**src/rtl/cell_array_sequencer.sv**
```systemverilog
// Sequencer for the physics cell array: loads the array once per run, then runs
// a programmable number of timesteps of (shift phase, convolution phase).
module cell_array_sequencer #(
    parameter int N_CELLS     = 8,
    parameter int CONV_CYCLES = 4,
    parameter int STEP_W      = 8,
    parameter int CNT_W       = 8
) (
    input  logic              Clk,
    input  logic              Reset,
    input  logic              Start,
    input  logic [STEP_W-1:0] NumSteps,
    input  logic              Hold,
    output logic              CONV_FLAG,
    output logic              Load,
    output logic              ShiftEn,
    output logic [CNT_W-1:0]  ShiftCount,
    output logic [STEP_W-1:0] StepCount,
    output logic              Busy,
    output logic              Done
);

    typedef enum logic [2:0] {
        IDLE  = 3'd0,
        LOAD  = 3'd1,
        SHIFT = 3'd2,
        CONV  = 3'd3,
        WRAP  = 3'd4
    } state_t;

    localparam logic [CNT_W-1:0] SHIFT_LAST = CNT_W'(N_CELLS - 1);
    localparam logic [CNT_W-1:0] CONV_LAST  = CNT_W'(CONV_CYCLES - 1);

    state_t            state;
    state_t            state_next;
    logic [STEP_W-1:0] steps;
    logic [STEP_W-1:0] step_inc;
    logic              shift_end;
    logic              conv_end;

    assign step_inc  = StepCount + STEP_W'(1);
    assign shift_end = (ShiftCount == SHIFT_LAST) && !Hold;
    assign conv_end  = (ShiftCount == CONV_LAST) && !Hold;

    // NOTE: sequential state is written with non-blocking assignments so every
    // register samples values from before the edge, independent of block order.
    always_ff @(posedge Clk) begin
        if (Reset) state <= IDLE;
        else       state <= state_next;
    end

    // NOTE: state_next gets a default before the case so no path leaves it
    // unassigned, which would otherwise infer a latch.
    always_comb begin
        state_next = state;
        case (state)
            IDLE:    if (Start && (NumSteps != '0)) state_next = LOAD;
            LOAD:    state_next = SHIFT;
            SHIFT:   if (shift_end) state_next = CONV;
            CONV:    if (conv_end) state_next = WRAP;
            WRAP:    state_next = (step_inc == steps) ? IDLE : SHIFT;
            default: state_next = IDLE;
        endcase
    end

    // Counters, latched step count and the registered Done pulse.
    always_ff @(posedge Clk) begin
        if (Reset) begin
            ShiftCount <= '0;
            StepCount  <= '0;
            steps      <= '0;
            Done       <= 1'b0;
        end else begin
            Done <= 1'b0;
            case (state)
                IDLE: begin
                    if (Start) begin
                        steps     <= NumSteps;
                        StepCount <= '0;
                        // A zero-length run completes immediately without loading.
                        if (NumSteps == '0) Done <= 1'b1;
                    end
                end
                LOAD: ShiftCount <= '0;
                SHIFT: begin
                    if (!Hold) ShiftCount <= shift_end ? '0 : ShiftCount + CNT_W'(1);
                end
                CONV: begin
                    if (!Hold) ShiftCount <= conv_end ? '0 : ShiftCount + CNT_W'(1);
                end
                WRAP: begin
                    StepCount  <= step_inc;
                    ShiftCount <= '0;
                    if (step_inc == steps) Done <= 1'b1;
                end
                default: ShiftCount <= '0;
            endcase
        end
    end

    // Outputs decode from the state register; only ShiftEn also sees Hold.
    always_comb begin
        CONV_FLAG = (state == CONV);
        Load      = (state == LOAD);
        ShiftEn   = (state == SHIFT) && !Hold;
        Busy      = (state != IDLE);
    end

endmodule
```
**config.mk**
```make
export PLATFORM = ihp-sg13g2
export DESIGN_NAME = cell_array_sequencer
export DESIGN_NICKNAME = d
export VERILOG_FILES = /design/src/rtl/cell_array_sequencer.sv
export SDC_FILE = /design/constraint.sdc
export NUM_CORES = 1
export LEC_CHECK = 0
export ABC_AREA = 0
export BUFFER_PORTS_ARGS = -buffer_cell sg13g2_buf_2
export CORE_MARGIN = 30
export CORE_UTILIZATION = 45
export DETAILED_ROUTE_END_ITERATION = 8
export HOLD_SLACK_MARGIN = 0.02
export PLACE_DENSITY = 0.75
export SLEW_MARGIN = 10
export SYNTH_ARGS = -nofsm -noshare
export SYNTH_HDL_FRONTEND = slang
export SYNTH_SLANG_ARGS = --single-unit
```
**constraint.sdc**
```tcl
create_clock -name Clk -period 1.65 [get_ports Clk]
set_input_delay 0.33 -clock Clk [delete_from_list [all_inputs] [get_ports Clk]]
set_output_delay 0.33 -clock Clk [all_outputs]
set_load 0.005 [all_outputs]
```
; ---- Word-level counts from Yosys, hierarchy flattened
; Index checks and enable logic that the tools add are counted.
[word_totals]
inputBits = 12
word_cells = 51
latch_bits = 0
n_memories = 0
ramBits = 0
output_inout_bits = 21
ff_bits = 28
romBits = 0
[op_classes]
muxes = 16
n_lt_le_gt_ge = 0
addsub = 2
n_reduce_logical = 14
n_shift = 0
eq_ne = 13
bitwise_logic = 1
n_div = 0
n_mul = 0
[ops]
columns = operator, count
row1 = 8-bit 2-to-1 mux, 5
row2 = 8-bit one-hot mux with 3 select lines, 1
row3 = "8-bit by 1-bit adder with 8-bit output, second input constant", 2
row4 = 8-bit one-hot mux with 2 select lines, 1
row5 = 3-bit one-hot mux with 5 select lines, 1
row6 = "2-bit inequality test, second input constant", 5
row7 = 3-bit 2-to-1 mux, 3
row8 = "8-bit by 2-bit equality test with 1-bit output, second input constant", 1
row9 = "8-bit by 3-bit equality test with 1-bit output, second input constant", 1
row10 = 8-bit equality test, 1
row11 = 8-bit logical NOT, 1
row12 = 8-bit nonzero test, 1
row13 = "3-bit by 2-bit equality test with 1-bit output, second input constant", 2
row14 = 3-bit AND reduction, 2
row15 = 1-bit logical AND, 4
row16 = 2-bit AND reduction, 2
row17 = "3-bit by 1-bit equality test with 1-bit output, second input constant", 1
row18 = "3-bit equality test, second input constant", 1
row19 = 3-bit logical NOT, 1
row20 = 1-bit 2-to-1 mux, 3
row21 = 3-bit nonzero test, 1
row22 = 2-bit 2-to-1 mux, 1
row23 = "2-bit by 1-bit inequality test with 1-bit output, second input constant", 1
row24 = 1-bit one-hot mux with 2 select lines, 1
row25 = other kinds (3), 3

; ---- Logic depth before layout (Yosys ltp)
; Gate-level depths: netlist (run 1).
[logic_depth]
depth_word = 5
ltp_mapped = 7
depth_no_buf = 6

; ---- Worst setup path before layout (run 1)
; Ideal clock, no wire load.
[synth_path]
path_kind = flip-flop to flip-flop
from = register ShiftCount[3]
to = register state[0]
required_ns = 1.528
period_less_slack_ns = 1.167
setup_ns = 0.122
arrival_time_ns = 1.045
slack_ns = 0.483
path_stages_with_launch = 7
n_path_buf = 0
cell_sequence = dfrbpq_1 -> or4_1 -> nor4_2 -> nand2_1 -> a22oi_1 -> mux2_1 -> nor2b_2
[synth_via]
elab_chain_len = 4
word_cells_on_any_way = 7
cone_classes = 4 x eq/ne / 3 x reduce/logical
[synth_lines]
columns = item, line
row1 = from (decl), 17  ; output logic [CNT_W-1:0] ShiftCount,
row2 = from (signal assigned), 86  ; if (!Hold) ShiftCount <= shift_end ? '0 : ShiftCount + CNT_W'(1);
row3 = from (signal assigned), 89  ; if (!Hold) ShiftCount <= conv_end ? '0 : ShiftCount + CNT_W'(1);
row4 = 8-bit by 3-bit equality test with 1-bit output / 8-bit by 2-bit equality test with 1-bit output (equally long branches), "42, 43"
row5 = 1-bit logical AND (on tied branches), "42, 43"
row6 = 2-bit inequality test (no source line) / 2-bit by 1-bit inequality test with 1-bit output (equally long branches), --
row7 = 3-bit AND reduction (no source line) (*), --
row8 = to (signal assigned), 49  ; else state <= state_next;
row9 = to (decl), 34  ; state_t state;
; Mark *: on every way between the ends. The rest lies on a longest branch, timed or not.
; A chain may end at the register's enable or synchronous reset.

; ---- Final worst setup path (run 1)
; Ends and elaborated chain as after synthesis.

==> flow_metrics.env, run 1 <==
export IMPL_grt_pass1_wl_mm=9.06
export IMPL_crit_buf_inv=0
export IMPL_nets=280
export IMPL_yosysSeqAreaShare_pct=45.0
export IMPL_vias=1488
export IMPL_syn_avg_cell_area_um2=15.1
export IMPL_multi_input_area_um2=1550
export IMPL_dr_pass1_iters=4
export IMPL_synth_top_cell_by_area="dfrbpq_1"
export IMPL_crit_path_end_kind="register"
export IMPL_grt_start_max_net_pins=9
export IMPL_htreeDepth=2
export IMPL_cts_root_buf="buf_4"
export IMPL_max_vdd_ir_drop_uv=3780
export IMPL_cts_buffers=5
export IMPL_cts_clk_slew_worst_paths_ps=50
export IMPL_grt_ovfl_total=0
export IMPL_tapCellCount=0
export IMPL_synth_xor_area_share_pct=6.19
export IMPL_ys_top_cells_by_count="nand2_1 (29), dfrbpq_1 (28), a21oi_1 (26)"
export IMPL_die_width_um=142
export IMPL_hp_class="in2reg"
export IMPL_drt_wl_total_mm=5.62
export IMPL_synth_cells=202
export IMPL_cts_buffer_depth=2
export IMPL_io_pins=33
export IMPL_status="completed"
export IMPL_die_h_um=142
export IMPL_cts_resized=0
export IMPL_worstSetupPathType="reg2reg"
export IMPL_synth_warnings=1
export IMPL_start_util_pct=47.1
export IMPL_crit_fanout=7
export IMPL_synth_comb_area_leader="simple AND/OR/NAND/NOR gates"
export IMPL_coreArea_um2=6480
export IMPL_synth_ff_type="dfrbpq_1"
export IMPL_final_layout_size_suffix_gt1_share_pct=15.4
export IMPL_worst_slew_pin_slew_ps=408
export IMPL_clock_latency_ps=200
export IMPL_yosys_cell_count_top_type="nand2_1"
export IMPL_numPortBuffers=32
export IMPL_hold_viol_final=0
export IMPL_powerDensity_nw_per_um2=419
export IMPL_critPathSlowestCell="or4_1"
export IMPL_netlist_area_leader_share_pct=45.0
export IMPL_yosys_top_cells_area="dfrbpq_1 (45%), a21oi_1 (7.7%), nand2_1 (6.9%)"
export IMPL_hpwl_mm=4.56
export IMPL_final_seq_area_um2=1370
export IMPL_place_congestion=0.488
export IMPL_drc=0
export IMPL_leakagePower_nw=188
export IMPL_tritoncts="done"
export IMPL_worstPathRequired_ps=1730
export IMPL_cts_setup_buffers=0
export IMPL_period_share_pct=77.0
export IMPL_cts_sinks=28
export IMPL_synth_simple_area_share_pct=29.9
export IMPL_slew_headroom_pct=83.7
export IMPL_area_growth_pct=17.3
export IMPL_drv_fanout=0
export IMPL_synth_distinct_cells=34
export IMPL_whs_ps=312
export IMPL_synth_compound_area_share_pct=13.5
export IMPL_ys_seq_elements=28
export IMPL_ant_nets=0
export IMPL_crit_family="simple AND/OR/NAND/NOR gates"
export IMPL_dieArea_um2=20200
export IMPL_slowest_delay_ps=240
export IMPL_maxClockFrequency_ghz=0.787
export IMPL_cts_hold_buf=0
export IMPL_diodes=0
export IMPL_rsz0062_at_grt="false"
export IMPL_synth_mux_area_fraction_pct=1.19
export IMPL_netlist_area_um2=3050
export IMPL_fin_skew_ps=5.23
export IMPL_post_drt_wl_per_cell_um=21.1
export IMPL_crit_chain="or4_1 -> nor4_2 -> nand2_1 -> a22oi_1 -> mux2_1 -> nor2b_2"
export IMPL_setup_violations=0
export IMPL_min_period_ps=1270
export IMPL_finalSetupTns_ps=0
export IMPL_cap_viol_max_count=0
export IMPL_first_iter_violations=64
export IMPL_final_max_slew_violation_count=0
export IMPL_grt_antenna_before_repair=0
export IMPL_crit_path_start_kind="register"
export IMPL_detail_route_vias_per_cell=5.59
export IMPL_fillerInstances=394
export IMPL_track_usage_pct=4.01
export IMPL_grt_pass1_vias=1481
export IMPL_rows=21
export IMPL_cp_arrival_ps=1350
flip-flops by register name, summed over array words and instances, names as in the netlist:
name and flops:
StepCount 8, state 3, steps 8, ShiftCount 8, Done 1
cells in the final DEF, fill, tap and decap left out, types with 2 or more instances in the layout:
cell and n:
nor3_1 7, and3_1 3, nor4_1 5, or2_1 3, inv_1 7, or4_1 2, buf_1 7, mux2_1 2
nand3b_1 6, dfrbpq_1 28, nand4_1 3, nand2_1 29, nor2_1 19, tiehi 28, xnor2_1 8, and2_1 5
xor2_1 5, nor2b_1 4, a22oi_1 4, buf_2 32, nand2b_1 5, a21oi_1 26, buf_4 5, nand3_1 6
o21ai_1 10
power breakdown:
| part | internal (mW) | switching (mW) |
|---|---|---|
| clock | 0.112 | 0.136 |
| combinational | 0.108 | 0.143 |
| sequential | 0.969 | 0.0277 |
| total | 1.19 | 0.307 |
kinds of logic (layout without fill, tap and decap cells):
group / Yosys count / after routing
other cells: 1 / 28
compound gates: 43 / 43
flops: 28 / 28
simple gates: 101 / 101
buf+inv: 14 / 51
mux: 2 / 2
xor+xnor: 13 / 13
stage by stage:
stage	instances	cell area [um^2]	worst slack, ps	total power, mW	util, %
global route	266	3570	296	1.56	55.2
CTS	266	3570	385	1.51	55.2
floorplan	229	3240	483	1.20	-
finish	266	3570	380	1.50	55.2
detailed placement	261	3500	378	1.26	54.1
global placement	261	3500	393	1.26	54.1
path summary, 6_finish.rpt:
| check | endpoint | slack [ps] | start | cells after the start |
|---|---|---|---|---|
| max | state[0]$_SDFFE_PP0P_ | 380 | ShiftCount[3]$_SDFFE_PP0P_ | 6 |
| min | steps[0]$_SDFFE_PP0P_ | 310 | NumSteps[0] | 3 |
| max reg2reg | state[0]$_SDFFE_PP0P_ | 380 | ShiftCount[3]$_SDFFE_PP0P_ | 6 |
| min reg2reg | steps[7]$_SDFFE_PP0P_ | 320 | steps[7]$_SDFFE_PP0P_ | 2 |
layer usage:
layer   GRT usage, %  up-vias  routed length (um)
Metal5             0        -                   0
Metal2          10.7      648                3210
Metal1             -      821                   -
Metal4             0        0                  92
Metal3          5.87       19                2310
area by class of cell:
type                    count  share of cell area, %
clock buffers               5                   2.03
inverters                   7                   1.07
multi-input cells         159                   43.3
flip-flops and latches     28                   38.4
tie cells                  28                   5.69
repair buffers             39                   9.54
tightest hold or removal path, cell delays in order:
cell,delay (ps)
buf_2,60
nand2_1,30
a21oi_1,50
(Power assumes the default switching activity.)
==> run 2, diff against run 1 <==
- clock period: 1.65 -> 1.2 ns (I/O delays scaled with it)
==> run 2 against run 1 <==
Maximum frequency up 10%. Via count up 2.2%. Die area unchanged. Sequential power up 37%. Critical path depth up 1. Flip-flop and latch count unchanged. Final area up 4.3%. Register-to-register slack worse by 330 ps. Clock skew down 3.1 ps. Count of clock-buffer cells in the layout unchanged.
==> flow_metrics.env, run 2 (synthesis results as in run 1) <==
export IMPL_status="completed"
export IMPL_crit_path_end_kind="register"
export IMPL_htreeDepth=2
export IMPL_min_period_ps=1150
export IMPL_cts_setup_buffers=0
export IMPL_grt_pass1_vias=1590
export IMPL_worstSetupPathType="reg2reg"
export IMPL_final_common_cell="buf_2"
export IMPL_cts_sinks=28
export IMPL_regToRegSetupSlack_ps=50
export IMPL_cts_hold_buf=0
export IMPL_final_layout_size_suffix_gt1_share_pct=19.2
export IMPL_place_congestion=0.488
export IMPL_switchingPower_uw=436
export IMPL_holdPathEnd="steps[1]$_SDFFE_PP0P_"
export IMPL_metal2_length_mm=3.47
export IMPL_clock_latency_ps=190
export IMPL_reg2regPathDepth=7
export IMPL_grt_antenna_before_repair=0
export IMPL_first_iter_violations=117
export IMPL_setup_violations=0
export IMPL_p_total_mw=2.09
export IMPL_detail_route_vias_per_cell=5.41
export IMPL_wl_metal3_mm=2.39
export IMPL_start_util_pct=47.1
export IMPL_die_width_um=142
export IMPL_fillerInstances=369
export IMPL_crit_buf_inv=1
export IMPL_multi_input_area_um2=1580
export IMPL_numPortBuffers=32
export IMPL_leakagePower_nw=185
export IMPL_hpwl_mm=4.86
export IMPL_p_seq_share_pct=65.6
export IMPL_crit_chain="buf_2 -> xnor2_1 -> nor4_2 -> a21oi_1 -> a221oi_1 -> a21o_1 -> a21oi_1"
export IMPL_r2r_end="state[1]$_SDFFE_PP0P_"
export IMPL_worst_slew_pin_slew_ps=433
export IMPL_final_seq_area_um2=1380
export IMPL_final_max_slew_violation_count=0
export IMPL_crit_fanout=5
export IMPL_crit_path_start_kind="register"
export IMPL_grt_ovfl_total=0
export IMPL_rsz0062_at_grt="true"
export IMPL_diodes=0
export IMPL_track_usage_pct=4.27
export IMPL_grt_start_max_net_pins=9
export IMPL_clkPwrFrac_pct=16.4
export IMPL_cts_buffer_depth=2
export IMPL_final_core_util_pct=57.5
export IMPL_maxClockFrequency_ghz=0.868
export IMPL_nets=295
export IMPL_area_growth_pct=22.3
export IMPL_cap_viol_max_count=0
export IMPL_tapCellCount=0
export IMPL_drc=0
export IMPL_slowest_delay_ps=200
export IMPL_crit_family="compound AO/OA/AOI/OAI gates"
export IMPL_power_frac_comb_pct=18.1
export IMPL_tritoncts="done"
export IMPL_grt_pass1_wl_mm=9.73
export IMPL_fin_skew_ps=2.17
export IMPL_critPathSlowestCell="a221oi_1"
export IMPL_final_cell_mix="buf_2 (36), tiehi (28), nand2_1 (28), dfrbpq_1 (26), a21oi_1 (26)"
export IMPL_internal_power_mw=1.65
export IMPL_rows=21
export IMPL_die_h_um=142
export IMPL_period_share_pct=96.0
export IMPL_dr_pass1_iters=4
export IMPL_drv_fanout=0
export IMPL_cts_clk_slew_worst_paths_ps=50
export IMPL_max_vdd_ir_drop_uv=5550
export IMPL_drt_wl_total_mm=6.01
export IMPL_powerDensity_nw_per_um2=561
export IMPL_coreArea_um2=6480
export IMPL_whs_path_depth=3
export IMPL_wl_metal4_um=152
export IMPL_post_drt_wl_per_cell_um=21.4
export IMPL_rr_startpoint="StepCount[2]$_SDFFE_PP0P_"
export IMPL_hp_class="in2reg"
export IMPL_dieArea_um2=20200
export IMPL_slew_headroom_pct=82.7
export IMPL_ant_nets=0
export IMPL_crit_top_cell="a21oi_1"
export IMPL_min_delay_start="NumSteps[1]"
export IMPL_vias=1521
export IMPL_largestRegisters="ShiftCount x8, StepCount x8, steps x8"
export IMPL_worstPathRequired_ps=1280
export IMPL_cts_root_buf="buf_4"
export IMPL_cts_buffers=5
export IMPL_io_pins=33
export IMPL_hold_viol_final=0
export IMPL_cp_arrival_ps=1230
export IMPL_p_sw_share_pct=20.8
-- run 2: worst max-delay path by stage --
stage / from / to / slack [ps] / cells past startpoint
CTS: state[1]$_SDFFE_PP0P_ / ShiftCount[6]$_SDFFE_PP0P_ / 10 / 6
global route: StepCount[2]$_SDFFE_PP0P_ / Done$_SDFF_PP0_ / -30 / 7
floorplan: ShiftCount[3]$_SDFFE_PP0P_ / state[0]$_SDFFE_PP0P_ / 30 / 6
finish: StepCount[2]$_SDFFE_PP0P_ / state[1]$_SDFFE_PP0P_ / 50 / 7
detailed placement: Hold / ShiftCount[6]$_SDFFE_PP0P_ / -10 / 7
global placement: Hold / ShiftCount[6]$_SDFFE_PP0P_ / 60 / 7
-- run 2: per-layer routing --
| metal | share of wire [%] | GRT usage, % | vias up |
|---|---|---|---|
| Metal4 | 2.5 | 0 | 0 |
| Metal5 | 0 | 0 | - |
| Metal3 | 40 | 6.01 | 24 |
| Metal1 | - | - | 848 |
| Metal2 | 58 | 11.7 | 649 |
-- run 2: final cells by class --
| class | count | share of cell area (%) |
|---|---|---|
| clock buffers | 5 | 1.95 |
| inverters | 7 | 1.02 |
| multi-input cells | 159 | 42.4 |
| flip-flops and latches | 28 | 36.9 |
| tie cells | 28 | 5.45 |
| repair buffers | 54 | 12.3 |
-- run 2: tightest hold or removal path: cells and delay by family --
kind / cells / cell delay (ps)
buf+inv: 1 / 60
compound gates: 1 / 50
simple gates: 1 / 30
-- run 2: per-stage QoR --
stage               hold slack [ps]  instances  TNS, ps  cell area, um^2  setup slack (ps)
floorplan                       286        229        0             3240              33.4
global placement                301        276        0             3620              62.6
detailed placement              314        276    -12.3             3620             -12.3
CTS                             211        281        0             3690              13.2
global route                    219        281    -45.8             3730             -26.7
finish                          221        281        0             3730              48.2
-- run 2: repair_timing --
item                                   CTS  global route
setup endpoints to repair                0             4
endpoints found under the hold margin    0             0
gates resized for setup                  0             9
-- run 2: power by group through the flow --
stage	combinational (mW)	sequential, mW	clock [mW]
CTS	0.374	1.37	0.358
detailed placement	0.372	1.39	0
global route	0.428	1.37	0.388
floorplan	0.268	1.38	0
finish	0.378	1.37	0.342
global placement	0.369	1.38	0
==> run 3, diff against run 2 <==
- CORE_MARGIN: 30 -> 20
==> run 3 against run 2 <==
Non-clock buffer count rose by 5. Worst hold slack got worse by 0.96 ps. Wire length fell by 2.2%. Highest routed layer unchanged. Critical endpoint unchanged.
==> flow_metrics.env, run 3 (synthesis results as in run 1) <==
export IMPL_slowest_delay_ps=220
export IMPL_grt_start_max_net_pins=9
export IMPL_grt_antenna_before_repair=0
export IMPL_final_cells=286
export IMPL_tapCellCount=0
export IMPL_dpl_instance_area_um2=3620
export IMPL_drc=0
export IMPL_grt_ovfl_total=0
export IMPL_regToRegSetupSlack_ps=5
export IMPL_post_place_ws_ps=27.0
export IMPL_diodes=0
export IMPL_rr_startpoint="StepCount[2]$_SDFFE_PP0P_"
export IMPL_hpwl_mm=4.59
export IMPL_powerDensity_nw_per_um2=560
export IMPL_cts_buffers=5
export IMPL_critPathSlowestCell="a221oi_1"
export IMPL_dieArea_um2=15000
export IMPL_post_drt_wl_per_cell_um=20.5
export IMPL_crit_path_end_kind="register"
export IMPL_final_common_cell="buf_2"
export IMPL_first_iter_violations=74
export IMPL_detail_route_vias_per_cell=5.51
export IMPL_min_delay_start="NumSteps[1]"
export IMPL_setup_violations=0
export IMPL_grt_pass1_vias=1565
export IMPL_die_h_um=122
export IMPL_final_cell_mix="buf_2 (33), nand2_1 (29), tiehi (28), buf_1 (26)"
export IMPL_maxClockFrequency_ghz=0.837
export IMPL_rsz0062_at_grt="true"
export IMPL_largestRegisters="ShiftCount x8, StepCount x8, steps x8"
export IMPL_min_period_ps=1200
export IMPL_holdPathEnd="steps[1]$_SDFFE_PP0P_"
export IMPL_cap_viol_max_count=0
export IMPL_worst_slew_pin_slew_ps=213
export IMPL_cp_arrival_ps=1270
export IMPL_worstPathRequired_ps=1280
export IMPL_ant_nets=0
export IMPL_crit_fanout=5
export IMPL_cts_buffer_depth=2
export IMPL_leakagePower_nw=183
export IMPL_status="completed"
export IMPL_period_share_pct=99.6
export IMPL_coreArea_um2=6520
export IMPL_finalSetupTns_ps=0
export IMPL_cts_hold_buf=0
export IMPL_reg2regPathDepth=7
export IMPL_drt_wl_total_mm=5.88
export IMPL_final_layout_size_suffix_gt1_share_pct=16.8
export IMPL_cts_clk_slew_worst_paths_ps=50
export IMPL_htreeDepth=2
export IMPL_vias=1577
export IMPL_cts_root_buf="buf_4"
export IMPL_final_max_slew_violation_count=0
export IMPL_setup_ws_ps=4.96
export IMPL_io_pins=33
export IMPL_hp_class="in2reg"
export IMPL_crit_path_start_kind="register"
export IMPL_r2r_end="state[1]$_SDFFE_PP0P_"
export IMPL_die_width_um=122
export IMPL_nets=300
export IMPL_start_util_pct=46.8
export IMPL_slew_headroom_pct=91.5
export IMPL_max_vdd_ir_drop_uv=6920
export IMPL_hold_viol_final=0
export IMPL_clock_latency_ps=190
export IMPL_cts_sinks=28
export IMPL_crit_chain="buf_1 -> xnor2_1 -> nor4_2 -> a21oi_1 -> a221oi_1 -> a21o_1 -> a21oi_2"
export IMPL_grt_pass1_wl_mm=9.43
export IMPL_drv_fanout=0
export IMPL_dr_pass1_iters=4
export IMPL_fin_skew_ps=6.44
export IMPL_design_area_um2=3750
export IMPL_place_congestion=0.482
export IMPL_tritoncts="done"
export IMPL_worstSetupPathType="reg2reg"
export IMPL_rows=21
export IMPL_dp_cells=277
export IMPL_area_growth_pct=22.9
export IMPL_numPortBuffers=32
export IMPL_track_usage_pct=5.65
export IMPL_whs_path_depth=3
run 3: through the flow:
step           utilization [%]  power (mW)  hold WS (ps)
3_5_place_dp              55.6        1.76           315
6_report                  57.5        2.10           220
5_1_grt                   57.5        2.19           223
4_1_cts                   56.7        2.10           212
2_1_floorplan                -        1.65           286
3_3_place_gp              55.6        1.75           300
run 3: where the power goes:
| part | switching (mW) | internal, mW |
|---|---|---|
| Sequential | 0.0329 | 1.33 |
| Clock | 0.187 | 0.154 |
| Combinational | 0.220 | 0.169 |
run 3: per-layer routing:
metal | track usage (%) | wire (um) | vias to the layer above
Metal1 | - | - | 866
Metal2 | 15.2 | 3440 | 694
Metal3 | 8.27 | 2360 | 17
Metal4 | 0 | 76 | 0
Metal5 | 0 | 0 | -
run 3: cell type report:
| cell class | count | area, um^2 |
|---|---|---|
| sequential | 28 | 1380 |
| tie | 28 | 203 |
| fill | 387 | 2770 |
| multi-input combinational | 159 | 1570 |
| inverter | 7 | 38.1 |
| timing repair buffer | 59 | 488 |
| clock buffer | 5 | 72.6 |
run 3: worst max path at each step:
stage | startpoint | end | slack (ps) | depth (start not counted)
floorplan | ShiftCount[3]$_SDFFE_PP0P_ | state[0]$_SDFFE_PP0P_ | 30 | 6
global placement | NumSteps[7] | state[0]$_SDFFE_PP0P_ | 50 | 7
detailed placement | Hold | ShiftCount[6]$_SDFFE_PP0P_ | 30 | 7
CTS | StepCount[2]$_SDFFE_PP0P_ | state[1]$_SDFFE_PP0P_ | 0.1 | 7
global route | StepCount[2]$_SDFFE_PP0P_ | state[1]$_SDFFE_PP0P_ | -80 | 7
finish | StepCount[2]$_SDFFE_PP0P_ | state[1]$_SDFFE_PP0P_ | 5 | 7
run 3: what timing repair did:
action / 4_1_cts / 5_1_grt
setup buffers: 0 / 4
setup endpoints to repair: 0 / 5
gates resized for setup: 0 / 6
run 3: worst max-delay path, delay by kind of cell (launching register included):
family	cells	cell delay, ps
flip-flops	1	210
AO/OA/AOI/OAI	4	500
XOR/XNOR	1	150
AND/OR/NAND/NOR	1	140
buffers and inverters	1	80
